<file path="src/rtl/mem_access_stage.sv">
// ---------------------------------------------------------------------------
// mem_access_stage
//
// Memory-stage access controller sitting between the EX/MEM and MEM/WB
// pipeline registers. Accepts one op per handshake. Non-memory ops (and
// misaligned memory ops) are forwarded to MEM/WB on the following cycle.
// Aligned loads and stores are issued on a req/ack data-memory port. Stores
// get byte enables and lane replication. Loads get lane selection and sign or
// zero extension. An access that sees no ack within TIMEOUT wait cycles is
// aborted.
//
// Parameters:
//   DATA_W   data/address width (only 32 is supported)
//   TIMEOUT  wait cycles without mem_ack before an access is aborted (1..255)
//
// Ports:
//   clock, clear         rising-edge clock, asynchronous active-low reset
//   valid_in             EX/MEM presents an op
//   mem_read_in          op is a load (wins over mem_write_in)
//   mem_write_in         op is a store
//   size_in              00 byte, 01 half, 1x word
//   unsigned_in          zero-extend loads
//   addr_in              byte address
//   store_data_in        right-aligned store data
//   alu_result_in        ALU result to forward
//   stall                upstream holds EX/MEM while high
//   mem_req/we/addr/be/wdata  registered memory request, held until ack
//   mem_rdata, mem_ack   read data and one-cycle completion
//   alu_result_out       forwarded ALU result
//   load_data_out        extended load data (0 for stores/non-mem/errors)
//   wb_write             one-cycle MEM/WB write strobe
//   misaligned_err       sticky: a misaligned memory op was seen
//   timeout_err          sticky: an access was aborted by timeout
// ---------------------------------------------------------------------------
module mem_access_stage #(
    parameter int DATA_W  = 32,
    parameter int TIMEOUT = 255
) (
    input  logic              clock,
    input  logic              clear,
    input  logic              valid_in,
    input  logic              mem_read_in,
    input  logic              mem_write_in,
    input  logic [1:0]        size_in,
    input  logic              unsigned_in,
    input  logic [DATA_W-1:0] addr_in,
    input  logic [DATA_W-1:0] store_data_in,
    input  logic [DATA_W-1:0] alu_result_in,
    output logic              stall,
    output logic              mem_req,
    output logic              mem_we,
    output logic [DATA_W-1:0] mem_addr,
    output logic [3:0]        mem_be,
    output logic [DATA_W-1:0] mem_wdata,
    input  logic [DATA_W-1:0] mem_rdata,
    input  logic              mem_ack,
    output logic [DATA_W-1:0] alu_result_out,
    output logic [DATA_W-1:0] load_data_out,
    output logic              wb_write,
    output logic              misaligned_err,
    output logic              timeout_err
);

    localparam int CNT_W = 8;

    typedef enum logic [1:0] {
        S_IDLE = 2'd0,
        S_WAIT = 2'd1,
        S_DONE = 2'd2
    } state_t;

    // -----------------------------------------------------------------------
    // Lane helpers
    // -----------------------------------------------------------------------
    function automatic logic is_aligned(input logic [1:0] size, input logic [1:0] lo);
        case (size)
            2'b00:   is_aligned = 1'b1;
            2'b01:   is_aligned = ~lo[0];
            default: is_aligned = (lo == 2'b00);
        endcase
    endfunction

    function automatic logic [3:0] calc_be(input logic [1:0] size, input logic [1:0] lo);
        case (size)
            2'b00:   calc_be = 4'b0001 << lo;
            2'b01:   calc_be = lo[1] ? 4'b1100 : 4'b0011;
            default: calc_be = 4'b1111;
        endcase
    endfunction

    function automatic logic [DATA_W-1:0] calc_wdata(input logic [1:0]        size,
                                                     input logic [DATA_W-1:0] sd);
        case (size)
            2'b00:   calc_wdata = {4{sd[7:0]}};
            2'b01:   calc_wdata = {2{sd[15:0]}};
            default: calc_wdata = sd;
        endcase
    endfunction

    // Shift the addressed lane down to bit 0, then extend. Only aligned
    // accesses reach here, so a halfword shift is always 0 or 16.
    function automatic logic signed [DATA_W-1:0] extend_load(input logic [DATA_W-1:0] rdata,
                                                             input logic [1:0]        lo,
                                                             input logic [1:0]        size,
                                                             input logic              uns);
        logic [DATA_W-1:0] lane;
        logic              fill;
        lane = rdata >> {lo, 3'b000};
        case (size)
            2'b00: begin
                fill        = ~uns & lane[7];
                extend_load = {{(DATA_W-8){fill}}, lane[7:0]};
            end
            2'b01: begin
                fill        = ~uns & lane[15];
                extend_load = {{(DATA_W-16){fill}}, lane[15:0]};
            end
            default: begin
                fill        = 1'b0;
                extend_load = rdata;
            end
        endcase
    endfunction

    // -----------------------------------------------------------------------
    // State
    // -----------------------------------------------------------------------
    state_t            state_q,      state_d;
    logic              mem_req_q,    mem_req_d;
    logic              mem_we_q,     mem_we_d;
    logic [DATA_W-1:0] mem_addr_q,   mem_addr_d;
    logic [3:0]        mem_be_q,     mem_be_d;
    logic [DATA_W-1:0] mem_wdata_q,  mem_wdata_d;
    logic [DATA_W-1:0] alu_q,        alu_d;
    logic [DATA_W-1:0] load_data_q,  load_data_d;
    logic              wb_write_q,   wb_write_d;
    logic              mis_err_q,    mis_err_d;
    logic              to_err_q,     to_err_d;
    logic [CNT_W-1:0]  cnt_q,        cnt_d;
    logic [1:0]        size_q,       size_d;
    logic [1:0]        lo_q,         lo_d;
    logic              uns_q,        uns_d;
    logic              is_load_q,    is_load_d;

    // -----------------------------------------------------------------------
    // Request decode (combinational, in front of the stage register)
    // -----------------------------------------------------------------------
    logic take_op;
    logic is_mem;
    logic aligned;
    logic issue_mem;

    always_comb begin
        take_op   = (state_q == S_IDLE) & valid_in;
        is_mem    = mem_read_in | mem_write_in;
        aligned   = is_aligned(size_in, addr_in[1:0]);
        issue_mem = take_op & is_mem & aligned;
    end

    // DONE releases upstream: the op still presented during DONE is the one
    // just completed, and it is retired at the DONE edge without re-issue.
    // Reset forces stall low even while an op is being presented.
    assign stall = clear & ((state_q == S_WAIT) | issue_mem);

    always_comb begin
        state_d     = state_q;
        mem_req_d   = mem_req_q;
        mem_we_d    = mem_we_q;
        mem_addr_d  = mem_addr_q;
        mem_be_d    = mem_be_q;
        mem_wdata_d = mem_wdata_q;
        alu_d       = alu_q;
        load_data_d = load_data_q;
        wb_write_d  = 1'b0;
        mis_err_d   = mis_err_q;
        to_err_d    = to_err_q;
        cnt_d       = cnt_q;
        size_d      = size_q;
        lo_d        = lo_q;
        uns_d       = uns_q;
        is_load_d   = is_load_q;

        case (state_q)
            S_IDLE: begin
                if (issue_mem) begin
                    state_d     = S_WAIT;
                    mem_req_d   = 1'b1;
                    mem_we_d    = ~mem_read_in;
                    mem_addr_d  = {addr_in[DATA_W-1:2], 2'b00};
                    mem_be_d    = calc_be(size_in, addr_in[1:0]);
                    mem_wdata_d = calc_wdata(size_in, store_data_in);
                    alu_d       = alu_result_in;
                    load_data_d = '0;
                    size_d      = size_in;
                    lo_d        = addr_in[1:0];
                    uns_d       = unsigned_in;
                    is_load_d   = mem_read_in;
                    // Counts the wait cycle being entered, so the abort
                    // happens at the end of wait cycle number TIMEOUT.
                    cnt_d       = CNT_W'(1);
                end else if (take_op) begin
                    // Non-memory op, or misaligned access that is dropped.
                    alu_d       = alu_result_in;
                    load_data_d = '0;
                    wb_write_d  = 1'b1;
                    if (is_mem) begin
                        mis_err_d = 1'b1;
                    end
                end
            end

            S_WAIT: begin
                if (mem_ack) begin
                    // Ack wins over a timeout in the same cycle.
                    state_d     = S_DONE;
                    wb_write_d  = 1'b1;
                    load_data_d = is_load_q ? extend_load(mem_rdata, lo_q, size_q, uns_q) : '0;
                end else if (cnt_q == CNT_W'(TIMEOUT)) begin
                    state_d     = S_DONE;
                    wb_write_d  = 1'b1;
                    load_data_d = '0;
                    to_err_d    = 1'b1;
                end else begin
                    cnt_d = cnt_q + CNT_W'(1);
                end

                if (mem_ack || (cnt_q == CNT_W'(TIMEOUT))) begin
                    mem_req_d   = 1'b0;
                    mem_we_d    = 1'b0;
                    mem_addr_d  = '0;
                    mem_be_d    = '0;
                    mem_wdata_d = '0;
                end
            end

            S_DONE: begin
                state_d = S_IDLE;
                cnt_d   = '0;
            end

            default: begin
                state_d   = S_IDLE;
                mem_req_d = 1'b0;
                cnt_d     = '0;
            end
        endcase
    end

    // -----------------------------------------------------------------------
    // Stage register (towards MEM/WB and the memory port)
    // -----------------------------------------------------------------------
    always_ff @(posedge clock or negedge clear) begin
        if (!clear) begin
            state_q     <= S_IDLE;
            mem_req_q   <= 1'b0;
            mem_we_q    <= 1'b0;
            mem_addr_q  <= '0;
            mem_be_q    <= '0;
            mem_wdata_q <= '0;
            alu_q       <= '0;
            load_data_q <= '0;
            wb_write_q  <= 1'b0;
            mis_err_q   <= 1'b0;
            to_err_q    <= 1'b0;
            cnt_q       <= '0;
            size_q      <= '0;
            lo_q        <= '0;
            uns_q       <= 1'b0;
            is_load_q   <= 1'b0;
        end else begin
            state_q     <= state_d;
            mem_req_q   <= mem_req_d;
            mem_we_q    <= mem_we_d;
            mem_addr_q  <= mem_addr_d;
            mem_be_q    <= mem_be_d;
            mem_wdata_q <= mem_wdata_d;
            alu_q       <= alu_d;
            load_data_q <= load_data_d;
            wb_write_q  <= wb_write_d;
            mis_err_q   <= mis_err_d;
            to_err_q    <= to_err_d;
            cnt_q       <= cnt_d;
            size_q      <= size_d;
            lo_q        <= lo_d;
            uns_q       <= uns_d;
            is_load_q   <= is_load_d;
        end
    end

    assign mem_req        = mem_req_q;
    assign mem_we         = mem_we_q;
    assign mem_addr       = mem_addr_q;
    assign mem_be         = mem_be_q;
    assign mem_wdata      = mem_wdata_q;
    assign alu_result_out = alu_q;
    assign load_data_out  = load_data_q;
    assign wb_write       = wb_write_q;
    assign misaligned_err = mis_err_q;
    assign timeout_err    = to_err_q;

endmodule

</file>
<file path="config.mk">
export PLATFORM = asap7
export DESIGN_NAME = mem_access_stage
export DESIGN_NICKNAME = d
export VERILOG_FILES = /design/src/rtl/mem_access_stage.sv
export SDC_FILE = /design/constraint.sdc
export NUM_CORES = 1
export LEC_CHECK = 0
export BUFFER_PORTS_ARGS = -buffer_cell BUFx2_ASAP7_75t_R
export CAP_MARGIN = 15
export CORE_AREA = 1 1 15.1 15.3
export CORNER = TC
export DETAILED_ROUTE_END_ITERATION = 12
export DIE_AREA = 0 0 16.1 16.3
export PLACE_DENSITY = 0.87
export SYNTH_ARGS = -nofsm -noshare
export SYNTH_HDL_FRONTEND = slang
export SYNTH_SLANG_ARGS = --single-unit
</file>
<file path="constraint.sdc">
# times in ps, capacitances in fF
create_clock -name clock -period 566 [get_ports clock]
set_clock_uncertainty 20 [all_clocks]
set_input_delay 28.3 -clock clock [delete_from_list [all_inputs] [get_ports clock]]
set_output_delay 28.3 -clock clock [all_outputs]
set_load 2 [all_outputs]
</file>
==> results by group, run 1 <==
Pwr
  • Leakage Power: 125.1 nW
  • Sw Share: a little under two fifths
  • Internal power of the cells: about 750 uW
  • Combinational Power Share: a little over two fifths
  • Share of power burned in the clock network: 24.7%
  • Share of total power in sequential cells: roughly 33%
  • Total power per unit cell area: between 6000 and 7000 nW/um^2
  • Peak VDD IR: ~0.0034 V
  • P_sw: ~440 uW

Placement
  • Setup Slack @ Placement: between 150 and 200 ps
  • Detailed placement HPWL: 2.008 mm
  • Final weighted congestion in routability-driven placement: between 0.5 and 0.6
  • Number of cells in the design after placement: ~1300
  • Port bufs: around 270

Synth
  • Cell Area, Synth: approximately 110 um^2
  • Post-synthesis area per instance: 0.1409 um^2
  • Number of storage elements in the synthesis netlist: 151
  • Proportion of synthesized chip area in sequential cells: 51.57%
  • Yosys synthesis warning count: 1
  • Instance count of the mapped netlist: around 800
  • Async set-reset flop share out of synthesis: 100.0%
  • Count of different cell masters after synthesis: 38
  • Leading register cell type out of synthesis: DFFASRHQNx1_ASAP7_75t_R

CTS
  • CTS tree: done
  • Clock sink count: around 150
  • Worst-case clock buffer depth: 2
  • TritonCTS buffer count: 17
  • Source-to-sink clock delay at the later pin of the worst-skew pair: around 85 ps
  • Number of H-tree levels: 4
  • Clock-pin slew reported for the worst setup and hold paths after clock tree synthesis: between 15 and 20 ps
  • CTS root buffer: BUFx4_ASAP7_75t_R

Floorplanning
  • Area of the die: 262.4 um^2
  • Die extent in y: 16.30 um
  • Area inside the core boundary: around 200 um^2
  • Number of primary I/O pins: about 280
  • Width of the die: ~16 um
  • FP Rows: 52
  • Effective utilization at floorplan: roughly 56%

Final layout
  • Final standard cell utilization of the core: just under 90%
  • Number of fillers in the final layout: ~610
  • Non-filler instance count after layout: ~1700
  • Proportion of layout cells with a drive suffix above 1: between 50% and 60%
  • Number of nets in the finished design: 1716
  • Area growth syn-to-layout: 54.12%
  • Antenna Cells: 0

Routing
  • Drt first pass iters: 5
  • Post-Route WL: about 4 mm
  • Vias: 12130
  • Final ANT Viol Nets: 0
  • Number of remaining DRC errors: 0
  • DRT iter0 DRCs: between 500 and 600
  • WL/cell: 2.420 um
  • Via density per instance: between 7 and 8

Setup path
  • Data arrival time at the worst-slack endpoint: between 400 and 500 ps
  • Largest driver fanout on the critical path: 19
  • Required time of the worst setup path: 611 ps
  • Kind of start point of the critical path: flip-flop
  • Nature of the critical path endpoint: flip-flop
  • CP Class: flip-flop to flip-flop

Job
  • Max-Cap Viols: 0

Global routing
  • Overflow left after global routing: 0
  • Pin count of the biggest net entering global routing: 80
  • Wire length of the first global-routing pass: approximately 5 mm
  • Gr usage total: 15.20%
  • Number of global-route vias before repair: 9938

STA
  • Final worst path period share: between 70% and 80%
  • FMAX: between 2 and 2.5 GHz
  • Final-layout worst hold slack: 4.126 ps
  • Final setup margin: roughly 130 ps
  • Min Clock Period, post-route: ~440 ps
  • Actual slew at the worst max-slew pin: roughly 180 ps
  • Total negative slack: 0 ps
  • Relative slew slack: between 40% and 50%
  • Hold Fails Final Rpt: 0
  • Final setup violation count: 0
  • RSZ-0062 raised after global routing: no
  • Fin. max-slew vios: 0

Status
  • Status: complete, no violations

Worst hold path
  • Hold Crit Class: input pin to flip-flop
-- Yosys cell counts (13+ instances only) --
master	number	area share (%)
AO21x1_ASAP7_75t_R	91	7.2
AO221x1_ASAP7_75t_R	16	2.1
AO32x1_ASAP7_75t_R	64	6.7
NAND2x1_ASAP7_75t_R	21	1.7
OA21x2_ASAP7_75t_R	22	2.0
BUFx2_ASAP7_75t_R	44	2.9
AND2x2_ASAP7_75t_R	76	6.0
DFFASRHQNx1_ASAP7_75t_R	151	52
OR3x1_ASAP7_75t_R	13	1.0
INVx1_ASAP7_75t_R	184	7.3
OA211x2_ASAP7_75t_R	20	2.1
-- worst max-delay path, cell delays in order, from the launching register on --
cell	delay, ps
DFFASRHQNx1_ASAP7_75t_R	125
OA211x2_ASAP7_75t_R	85
OR4x1_ASAP7_75t_R	45
AOI211x1_ASAP7_75t_R	72
AO221x2_ASAP7_75t_R	51
BUFx2_ASAP7_75t_R	20
-- final timing paths --
| kind | start | endpoint | slack (ps) | cells after the start |
|---|---|---|---|---|
| min in group asynchronous | clear | alu_result_out[3] | 6 | 5 |
| max in group asynchronous | clear | load_data_out[27] | 462 | 5 |
| setup / recovery | lo_q[1] | load_data_out[23] | 125 | 5 |
| hold / removal | mem_rdata[18] | load_data_out[18] | 4 | 5 |
| hold reg to reg | load_data_out[7] | load_data_out[7] | 38 | 1 |
| setup reg to reg | lo_q[1] | load_data_out[23] | 125 | 5 |
-- what timing repair did --
item / 4_1_cts / 5_1_grt
hold buffers: 263 / 133
endpoints found under the hold margin: 213 / 81
setup buffers: 0 / 0
-- sequential cells by signal (all words and copies together) (netlist names), 2 cells and up --
register / count
mem_wdata: 32
cnt_q: 8
mem_be: 4
mem_addr: 30
lo_q: 2
state_q: 2
size_q: 2
alu_result_out: 32
load_data_out: 32
-- cell families (layout without fill, tap and decap cells) --
| kind of cell | after synthesis | in the layout | synth area share, % |
|---|---|---|---|
| compound gates | 249 | 249 | 25.05 |
| buf+inv | 238 | 890 | 11.19 |
| flops | 151 | 151 | 51.57 |
| simple gates | 147 | 147 | 11.97 |
| other cells | 2 | 153 | 0.07881 |
| xor+xnor | 1 | 1 | 0.1445 |
-- layout by cell type, fill, tap and decap left out, drive strengths merged, types with 2 or more instances in the layout --
cell type	count
AND5	2
INV	195
OR3	14
BUF	694
OR2	6
AOI21	2
AND2	78
OA21	22
AO32	64
AO21	91
OAI22	10
OAI21	3
NOR2	10
AND4	2
AOI211	2
AND3	8
TIEHI	151
OR4	3
DFFASRHQN	151
AO222	6
AO221	26
NAND2	22
OA211	20
TIELO	2
-- layer usage --
| layer | track usage, % | vias to the layer above | routed length (um) | share of wire (%) |
|---|---|---|---|---|
| M1 | - | 4087 | - | - |
| M2 | 31.24 | 6090 | 1040 | 25 |
| M3 | 31.54 | 1725 | 2055 | 50 |
| M4 | 7.752 | 228 | 813 | 20 |
| M5 | 4.177 | 2 | 192 | 4.7 |
| M6 | 0 | 0 | 0 | 0 |
| M7 | 0 | - | 0 | 0 |
-- metrics by stage --
stage                     instance area (um^2)  total power, mW
after floorplan                          117.6           0.6708
after global placement                   136.8           0.7845
after detailed placement                 136.8           0.7908
after CTS                                161.4            1.132
after global routing                     171.1            1.206
final                                    171.1            1.183
-- power by group through the flow --
stage	Sequential (mW)	Clock, mW	Combinational (mW)
after detailed placement	0.390	0	0.400
after floorplan	0.376	0	0.294
final	0.390	0.293	0.501
after global routing	0.392	0.299	0.515
after CTS	0.385	0.289	0.459
after global placement	0.388	0	0.396
-- layout make-up --
cell class              instances  area, um^2  share of cell area (%)
inverters                     185       8.194                   4.790
well taps                     104       3.033                   1.773
flip-flops and latches        151       57.24                   33.46
clock inverters                11       1.298                  0.7585
repair buffers                674       49.41                   28.88
clock buffers                  20       3.951                   2.310
tie cells                     153       6.692                   3.912
multi-input cells             397       41.25                   24.11
(Power assumes the default switching activity.)
==> inputs of run 2 (changes only) <==
==> config.mk (replaced) <==
export PLATFORM = asap7
export DESIGN_NAME = mem_access_stage
export DESIGN_NICKNAME = d
export VERILOG_FILES = /design/src/rtl/mem_access_stage.sv
export SDC_FILE = /design/constraint.sdc
export NUM_CORES = 1
export LEC_CHECK = 0
export ABC_AREA = 1
export BUFFER_PORTS_ARGS = -buffer_cell BUFx2_ASAP7_75t_R
export CAP_MARGIN = 15
export CORE_AREA = 1 1 16.3 16.5
export CORNER = TC
export DETAILED_ROUTE_END_ITERATION = 12
export DIE_AREA = 0 0 17.3 17.5
export PLACE_DENSITY = 0.82
export SYNTH_ARGS = -nofsm -noshare
export SYNTH_HDL_FRONTEND = slang
export SYNTH_SLANG_ARGS = --single-unit
==> constraint.sdc (replaced) <==
# times in ps, capacitances in fF
create_clock -name clock -period 431 [get_ports clock]
set_clock_uncertainty 20 [all_clocks]
set_input_delay 21.55 -clock clock [delete_from_list [all_inputs] [get_ports clock]]
set_output_delay 21.55 -clock clock [all_outputs]
set_load 2 [all_outputs]
==> run 2 against run 1 <==
Effect of this change:
- the run now ends with hold timing unresolved
- fmax is 7.7% higher
- combinational power grew 52%
- area after synthesis increased by 11%
- worst hold slack worse by 13 ps
- flip-flop and latch count unchanged
- global-route usage fell by 1.5 points
- count of clock-buffer cells in the layout down 1
- critical path type unchanged
- clock power grew 30%
- final cell count is 16% higher
==> results by group, run 2 <==
Final layout
  • Number of nets in the finished design: 1977 (+15%)
  • Leading cell types in the layout, fill and taps excluded: BUFx2_ASAP7_75t_R (779), INVx1_ASAP7_75t_R (239), DFFASRHQNx1_ASAP7_75t_R (151), TIEHIx1_ASAP7_75t_R (151), NOR2x1_ASAP7_75t_R (109)
  • Most common library cell in the layout ignoring fill and taps: BUFx2_ASAP7_75t_R
  • Final standard cell utilization of the core: 82.66% (-4.1 points)
  • Area growth syn-to-layout: 56.80%
  • Proportion of layout cells with a drive suffix above 1: 47.27% (-6.3 points)
  • Antenna Cells: 0 (unchanged)

STA
  • Total negative slack: 0 ps (unchanged)
  • Relative slew slack: 28.84% (-16 points)
  • Min Clock Period, post-route: 409.3 ps (-31.60 ps)
  • Actual slew at the worst max-slew pin: 227.7 ps (+52.45 ps)
  • Final setup violation count: 0 (unchanged)
  • RSZ-0062 raised after global routing: no
  • Final worst path period share: 94.98% (+17 points)
  • FMAX: 2.443 GHz (+7.7%)
  • Final-layout worst hold slack: -8.665 ps (-12.79 ps)
  • Hold Fails Final Rpt: 22 (+22)
  • Fin. max-slew vios: 0 (unchanged)

Setup path
  • Worst reg2reg endpoint: mem_wdata[5]
  • CP Class: flip-flop to flip-flop
  • Data arrival time at the worst-slack endpoint: 457 ps (-29 ps)
  • Nature of the critical path endpoint: flip-flop
  • Largest driver fanout on the critical path: 67 (+48)
  • Number of cells on the worst reg-to-reg path: 8 (+3)
  • Kind of start point of the critical path: flip-flop
  • Worst setup slack for register-to-register paths: 22 ps (-103 ps)
  • Required time of the worst setup path: 479 ps (-132 ps)
  • R2r startpoint: cnt_q[0]

Global routing
  • Number of global-route vias before repair: 10520 (+5.8%)
  • Gr usage total: 13.69% (-1.5 points)
  • Wire length of the first global-routing pass: 5.344 mm (+4.7%)
  • Overflow left after global routing: 0 (unchanged)
  • Pin count of the biggest net entering global routing: 99 (+24%)

Synth
  • Most used standard cell by instance count after synthesis: INVx1_ASAP7_75t_R
  • Yosys synthesis warning count: 1 (unchanged)
  • Synth top area cells: DFFASRHQNx1_ASAP7_75t_R (46%), OAI21x1_ASAP7_75t_R (9.9%), INVx1_ASAP7_75t_R (8.5%)
  • Yosys top cell by area: DFFASRHQNx1_ASAP7_75t_R
  • Number of storage elements in the synthesis netlist: 151 (unchanged)
  • Proportion of synthesized chip area in sequential cells: 46.33% (-5.2 points)
  • Async set-reset flop share out of synthesis: 100.0% (unchanged)
  • Count of different cell masters after synthesis: 23 (-39%)
  • Most common library cells after synthesis: INVx1_ASAP7_75t_R (239), DFFASRHQNx1_ASAP7_75t_R (151), NOR2x1_ASAP7_75t_R (109), OAI21x1_ASAP7_75t_R (105), AO21x1_ASAP7_75t_R (66)
  • Top-area cell type share of the netlist area: 46.33% (-5.2 points)
  • Leading register cell type out of synthesis: DFFASRHQNx1_ASAP7_75t_R
  • Cell Area, Synth: 123.6 um^2 (+11%)
  • Post-synthesis area per instance: 0.1330 um^2 (-5.6%)
  • Instance count of the mapped netlist: 929 (+18%)

Routing
  • Via density per instance: 6.390 (-11%)
  • Drt first pass iters: 4 (-1)
  • Number of remaining DRC errors: 0 (unchanged)
  • Vias: 12570 (+3.6%)
  • DRT iter0 DRCs: 261 (-53%)
  • WL/cell: 2.109 um (-13%)
  • Post-Route WL: 4.148 mm (+1.1%)
  • Final ANT Viol Nets: 0 (unchanged)

Job
  • Max-Cap Viols: 0 (unchanged)

CTS
  • Count of instances resized after the clock tree is built: 0
  • Number of H-tree levels: 4 (unchanged)
  • Number of buffers inserted by hold repair at cts: 294 (+12%)
  • Clock-pin slew reported for the worst setup and hold paths after clock tree synthesis: 18 ps (+2 ps)
  • CTS tree: done
  • Clock sink count: 151 (unchanged)
  • Setup repair bufs after CTS: 0 (unchanged)
  • Worst-case clock buffer depth: 2 (unchanged)
  • TritonCTS buffer count: 17 (unchanged)
  • CTS root buffer: BUFx4_ASAP7_75t_R
  • Source-to-sink clock delay at the later pin of the worst-skew pair: 84 ps (about the same)

Placement
  • Final weighted congestion in routability-driven placement: 0.5771 (-2.0%)
  • Port bufs: 272 (unchanged)
  • Detailed placement HPWL: 2.130 mm (+6.1%)

Pwr
  • Leakage Power: 139.7 nW (+12%)
  • Total power per unit cell area: 8800 nW/um^2 (+27%)
  • Peak VDD IR: 0.003896 V (+15%)
  • Total power consumption of the routed design: 1.705 mW (+44%)

Floorplanning
  • Die extent in y: 17.50 um (+7.4%)
  • Effective utilization at floorplan: 52.72% (-3.6 points)
  • Area of the die: 302.8 um^2 (+15%)
  • FP Rows: 57 (+9.6%)
  • Number of primary I/O pins: 275 (unchanged)
  • Width of the die: 17.30 um (+7.5%)
  • Area inside the core boundary: 234.4 um^2 (+19%)

Worst hold path
  • Hold Crit Class: input pin to asynchronous set/reset pin

Status
  • Violated checks: hold timing
  • Status: finished with violations
==> run 2: cell types whose count changed after synthesis, moves of 20 or more <==
cell | previous run | this run
NAND2x1_ASAP7_75t_R | 21 | 41
NOR2x1_ASAP7_75t_R | 10 | 109
OA211x2_ASAP7_75t_R | 20 | 0
OAI22x1_ASAP7_75t_R | 10 | 58
OAI21x1_ASAP7_75t_R | 3 | 105
AO21x1_ASAP7_75t_R | 91 | 66
AND2x2_ASAP7_75t_R | 76 | 6
INVx1_ASAP7_75t_R | 184 | 239
AO32x1_ASAP7_75t_R | 64 | 0
==> run 2: critical path, cell delays in order, from the launching register on <==
cell                     delay, ps
DFFASRHQNx1_ASAP7_75t_R         84
NOR2x2_ASAP7_75t_R              32
NAND2x2_ASAP7_75t_R             28
NOR2x1_ASAP7_75t_R              24
AOI21x1_ASAP7_75t_R             26
OAI21x1_ASAP7_75t_R             16
BUFx6f_ASAP7_75t_R              34
OAI22x1_ASAP7_75t_R             37
BUFx2_ASAP7_75t_R               28
==> run 2: cells by family after synthesis <==
kind of cell,share of synthesized area (%)
flops,46.33
compound gates,25.71
simple gates,15.98
other cells,0.07080
buf+inv,11.91
==> run 2: through the flow <==
stage               cells  setup WS (ps)  cell area (um^2)
floorplan            1080          96.74             130.2
global placement     1428          81.47             150.7
detailed placement   1428          71.47             150.7
CTS                  1754          32.51             178.2
global route         1967          23.24             193.7
finish               1967          21.65             193.7
==> run 2: power breakdown <==
part / switching (mW) / internal [mW]
registers: 0.0962 / 0.464
clock network: 0.191 / 0.191
logic: 0.426 / 0.335
total: 0.714 / 0.991
==> run 2: layout make-up <==
cell class                 count  area, um^2
tie                          153       6.692
sequential                   151       57.24
clock buffer                  19       3.616
tap                          114       3.324
timing repair buffer         794       58.36
inverter                     240       10.54
fill                         879       40.63
multi-input combinational    483       51.51
clock inverter                13       2.435
==> run 2: worst max-delay path by stage <==
| stage | startpoint | end | slack (ps) | cells past startpoint |
|---|---|---|---|---|
| after detailed placement | cnt_q[0] | load_data_out[30] | 71 | 7 |
| after global placement | cnt_q[0] | load_data_out[20] | 81 | 7 |
| after global routing | state_q[0] | stall | 23 | 6 |
| after CTS | state_q[0] | stall | 33 | 6 |
| after floorplan | cnt_q[0] | load_data_out[10] | 97 | 7 |
| final | cnt_q[0] | mem_wdata[5] | 22 | 8 |
==> run 2: routing by layer <==
| metal | vias to the layer above | track usage (%) | routed length [um] |
|---|---|---|---|
| M7 | - | 0 | 0 |
| M6 | 0 | 0 | 0 |
| M5 | 0 | 2.927 | 173 |
| M4 | 196 | 6.094 | 611 |
| M3 | 1286 | 29.20 | 2210 |
| M2 | 6536 | 28.71 | 1153 |
| M1 | 4551 | - | - |
==> inputs of run 3 (changes only) <==
--- a/config.mk
+++ b/config.mk
@@ -12,7 +12,7 @@
 export CORNER = TC
 export DETAILED_ROUTE_END_ITERATION = 12
 export DIE_AREA = 0 0 17.3 17.5
-export PLACE_DENSITY = 0.82
+export PLACE_DENSITY_LB_ADDON = 0.25
 export SYNTH_ARGS = -nofsm -noshare
 export SYNTH_HDL_FRONTEND = slang
 export SYNTH_SLANG_ARGS = --single-unit
--- a/constraint.sdc
+++ b/constraint.sdc
@@ -3,4 +3,4 @@
 set_clock_uncertainty 20 [all_clocks]
 set_input_delay 21.55 -clock clock [delete_from_list [all_inputs] [get_ports clock]]
 set_output_delay 21.55 -clock clock [all_outputs]
-set_load 2 [all_outputs]
+set_load 10 [all_outputs]
==> run 3 against run 2 <==
Effect of this change:
- the run still ends with hold timing unresolved
- wire length rose by 0.48%
- worst hold slack improved by 8.0 ps
- clock power fell by 5%
- sequential power barely moved
- combinational power rose by 36%
- register-to-register slack improved by 25 ps
- final area rose by 1.5%
- count of clock-buffer cells in the layout fell by 1
- critical path depth fell by 2
- final cell count rose by 2.7%
==> results by group, run 3 (same netlist as run 2, synthesis figures left out) <==
Status
  • Status: finished with violations
  • Violated checks: hold timing

Routing
  • WL/cell: 2.063 um (-2.2%)
  • Drt first pass iters: 4 (unchanged)
  • Vias: 12950 (+3.0%)
  • Via density per instance: 6.411 (+0.34%)
  • Final ANT Viol Nets: 0 (unchanged)
  • Post-Route WL: 4.168 mm (+0.48%)
  • Number of remaining DRC errors: 0 (unchanged)
  • DRT iter0 DRCs: 287 (+10%)

Pwr
  • Total power per unit cell area: 9975 nW/um^2 (+13%)
  • Internal power of the cells: 994.3 uW (+0.36%)
  • Share of power burned in the clock network: 18.5% (-3.9 points)
  • Sw Share: 49.32% (+7.4 points)
  • P_sw: 967.8 uW (+36%)
  • Combinational Power Share: 53.0% (+8.3 points)
  • Peak VDD IR: 0.004493 V (+15%)
  • Share of total power in sequential cells: 28.5% (-4.4 points)
  • Leakage Power: 143.3 nW (+2.6%)

CTS
  • Number of buffers inserted by hold repair at cts: 296 (+0.68%)
  • Number of H-tree levels: 4 (unchanged)
  • CTS root buffer: BUFx4_ASAP7_75t_R
  • Worst-case clock buffer depth: 2 (unchanged)
  • TritonCTS buffer count: 17 (unchanged)
  • Count of instances resized after the clock tree is built: 0 (unchanged)
  • Source-to-sink clock delay at the later pin of the worst-skew pair: 86 ps (+2 ps)
  • CTS tree: done
  • Clock sink count: 151 (unchanged)
  • Clock-pin slew reported for the worst setup and hold paths after clock tree synthesis: 17 ps (about the same)
  • Setup repair bufs after CTS: 0 (unchanged)

Floorplanning
  • Area of the die: 302.8 um^2 (unchanged)
  • Width of the die: 17.30 um (unchanged)
  • Area inside the core boundary: 234.4 um^2 (unchanged)
  • FP Rows: 57 (unchanged)
  • Effective utilization at floorplan: 52.72% (unchanged)
  • Die extent in y: 17.50 um (unchanged)
  • Number of primary I/O pins: 275 (unchanged)

STA
  • Fin. max-slew vios: 0 (unchanged)
  • Min Clock Period, post-route: 408.0 ps (-1.383 ps)
  • RSZ-0062 raised after global routing: no
  • Final-layout worst hold slack: -0.6849 ps (+7.980 ps)
  • Total negative slack: 0 ps (unchanged)
  • Final worst path period share: 94.66% (-0.32 points)
  • Final setup margin: 23.04 ps (+1.383 ps)
  • Hold Fails Final Rpt: 1 (-95%)
  • FMAX: 2.451 GHz (+0.34%)
  • Relative slew slack: 29.92% (+1.1 points)
  • Final setup violation count: 0 (unchanged)
  • Actual slew at the worst max-slew pin: 224.2 ps (-3.454 ps)

Placement
  • Final weighted congestion in routability-driven placement: 0.5790 (+0.33%)
  • Detailed placement HPWL: 2.050 mm (-3.8%)
  • Setup Slack @ Placement: 57.63 ps (-13.84 ps)
  • Port bufs: 272 (unchanged)

Setup path
  • Slowest cell on the critical path: DFFASRHQNx1_ASAP7_75t_R
  • Largest driver fanout on the critical path: 21 (-69%)
  • Required time of the worst setup path: 389 ps (-89 ps)
  • Nature of the critical path endpoint: output pin
  • Kind of start point of the critical path: flip-flop
  • Stage delay of the slowest cell on the critical path: 70 ps (-14 ps)
  • CP Class: flip-flop to output pin
  • Data arrival time at the worst-slack endpoint: 366 ps (-91 ps)
  • Crit path cell chain: AND3x1 -> NAND2x1 -> NOR2x2 -> BUFx3 -> OA21x2 -> BUFx2

Job
  • Max-Cap Viols: 0 (unchanged)

Final layout
  • Proportion of layout cells with a drive suffix above 1: 48.74% (+1.5 points)
  • Antenna Cells: 0 (unchanged)
  • Area growth syn-to-layout: 59.22%
  • Most common library cell in the layout ignoring fill and taps: BUFx2_ASAP7_75t_R
  • Leading cell types in the layout, fill and taps excluded: BUFx2_ASAP7_75t_R (831), INVx1_ASAP7_75t_R (239), DFFASRHQNx1_ASAP7_75t_R (151), TIEHIx1_ASAP7_75t_R (151), NOR2x1_ASAP7_75t_R (109)
  • Number of nets in the finished design: 2031 (+2.7%)

Global routing
  • Overflow left after global routing: 0 (unchanged)
  • Wire length of the first global-routing pass: 5.277 mm (-1.3%)
  • Number of global-route vias before repair: 10590 (+0.68%)
  • Pin count of the biggest net entering global routing: 91 (-8.1%)
  • Gr usage total: 13.48% (-0.21 points)

Worst hold path
  • Hold Crit Class: input pin to flip-flop
run 3: per-stage QoR:
stage | instance area, um^2 | util [%] | std cells | total power [mW]
2_1_floorplan | 130.2 | - | 1080 | 1.261
3_3_place_gp | 150.9 | 64.38 | 1430 | 1.421
3_5_place_dp | 150.9 | 64.38 | 1430 | 1.425
4_1_cts | 177.5 | 75.76 | 1757 | 1.867
5_1_grt | 196.7 | 83.94 | 2020 | 2.006
6_report | 196.7 | 83.94 | 2020 | 1.962
run 3: layout make-up:
type                    instances  area [um^2]
flip-flops and latches        151        57.24
clock inverters                13        1.633
well taps                     114        3.324
inverters                     240        10.54
multi-input cells             483        51.51
fillers                       810        37.65
clock buffers                  18        3.441
repair buffers                848        62.33
tie cells                     153        6.692
run 3: final timing paths:
| kind | start | to | slack, ps | cells past startpoint |
|---|---|---|---|---|
| hold / removal | mem_rdata[31] | load_data_out[31] | -0.7 | 6 |
| min in group asynchronous | clear | alu_result_out[14] | 10 | 6 |
| max in group asynchronous | clear | cnt_q[6] | 252 | 7 |
| hold reg to reg | mem_wdata[20] | mem_wdata[20] | 36 | 1 |
| setup / recovery | state_q[0] | stall | 23 | 6 |
| setup reg to reg | state_q[1] | mem_addr[22] | 47 | 7 |
run 3: layer usage:
metal  routed length, um  GRT usage, %
M2                  1200         28.99
M3                  2177         28.47
M4                   617         4.863
M5                   172         3.655
M6                     0             0
M7                     0             0
run 3: critical path: cells and delay by family (launching register included):
family,cells,cell delay [ps]
AND/OR/NAND/NOR,3,82
buffers and inverters,2,87
flip-flops,1,70
AO/OA/AOI/OAI,1,38
run 3: power groups by stage:
stage                     clock network, mW  registers, mW  logic (mW)
after global routing                  0.376          0.563        1.07
final                                 0.364          0.559        1.04
after global placement                    0          0.556       0.864
after CTS                             0.362          0.551       0.955
after floorplan                           0          0.544       0.717
after detailed placement                  0          0.557       0.869
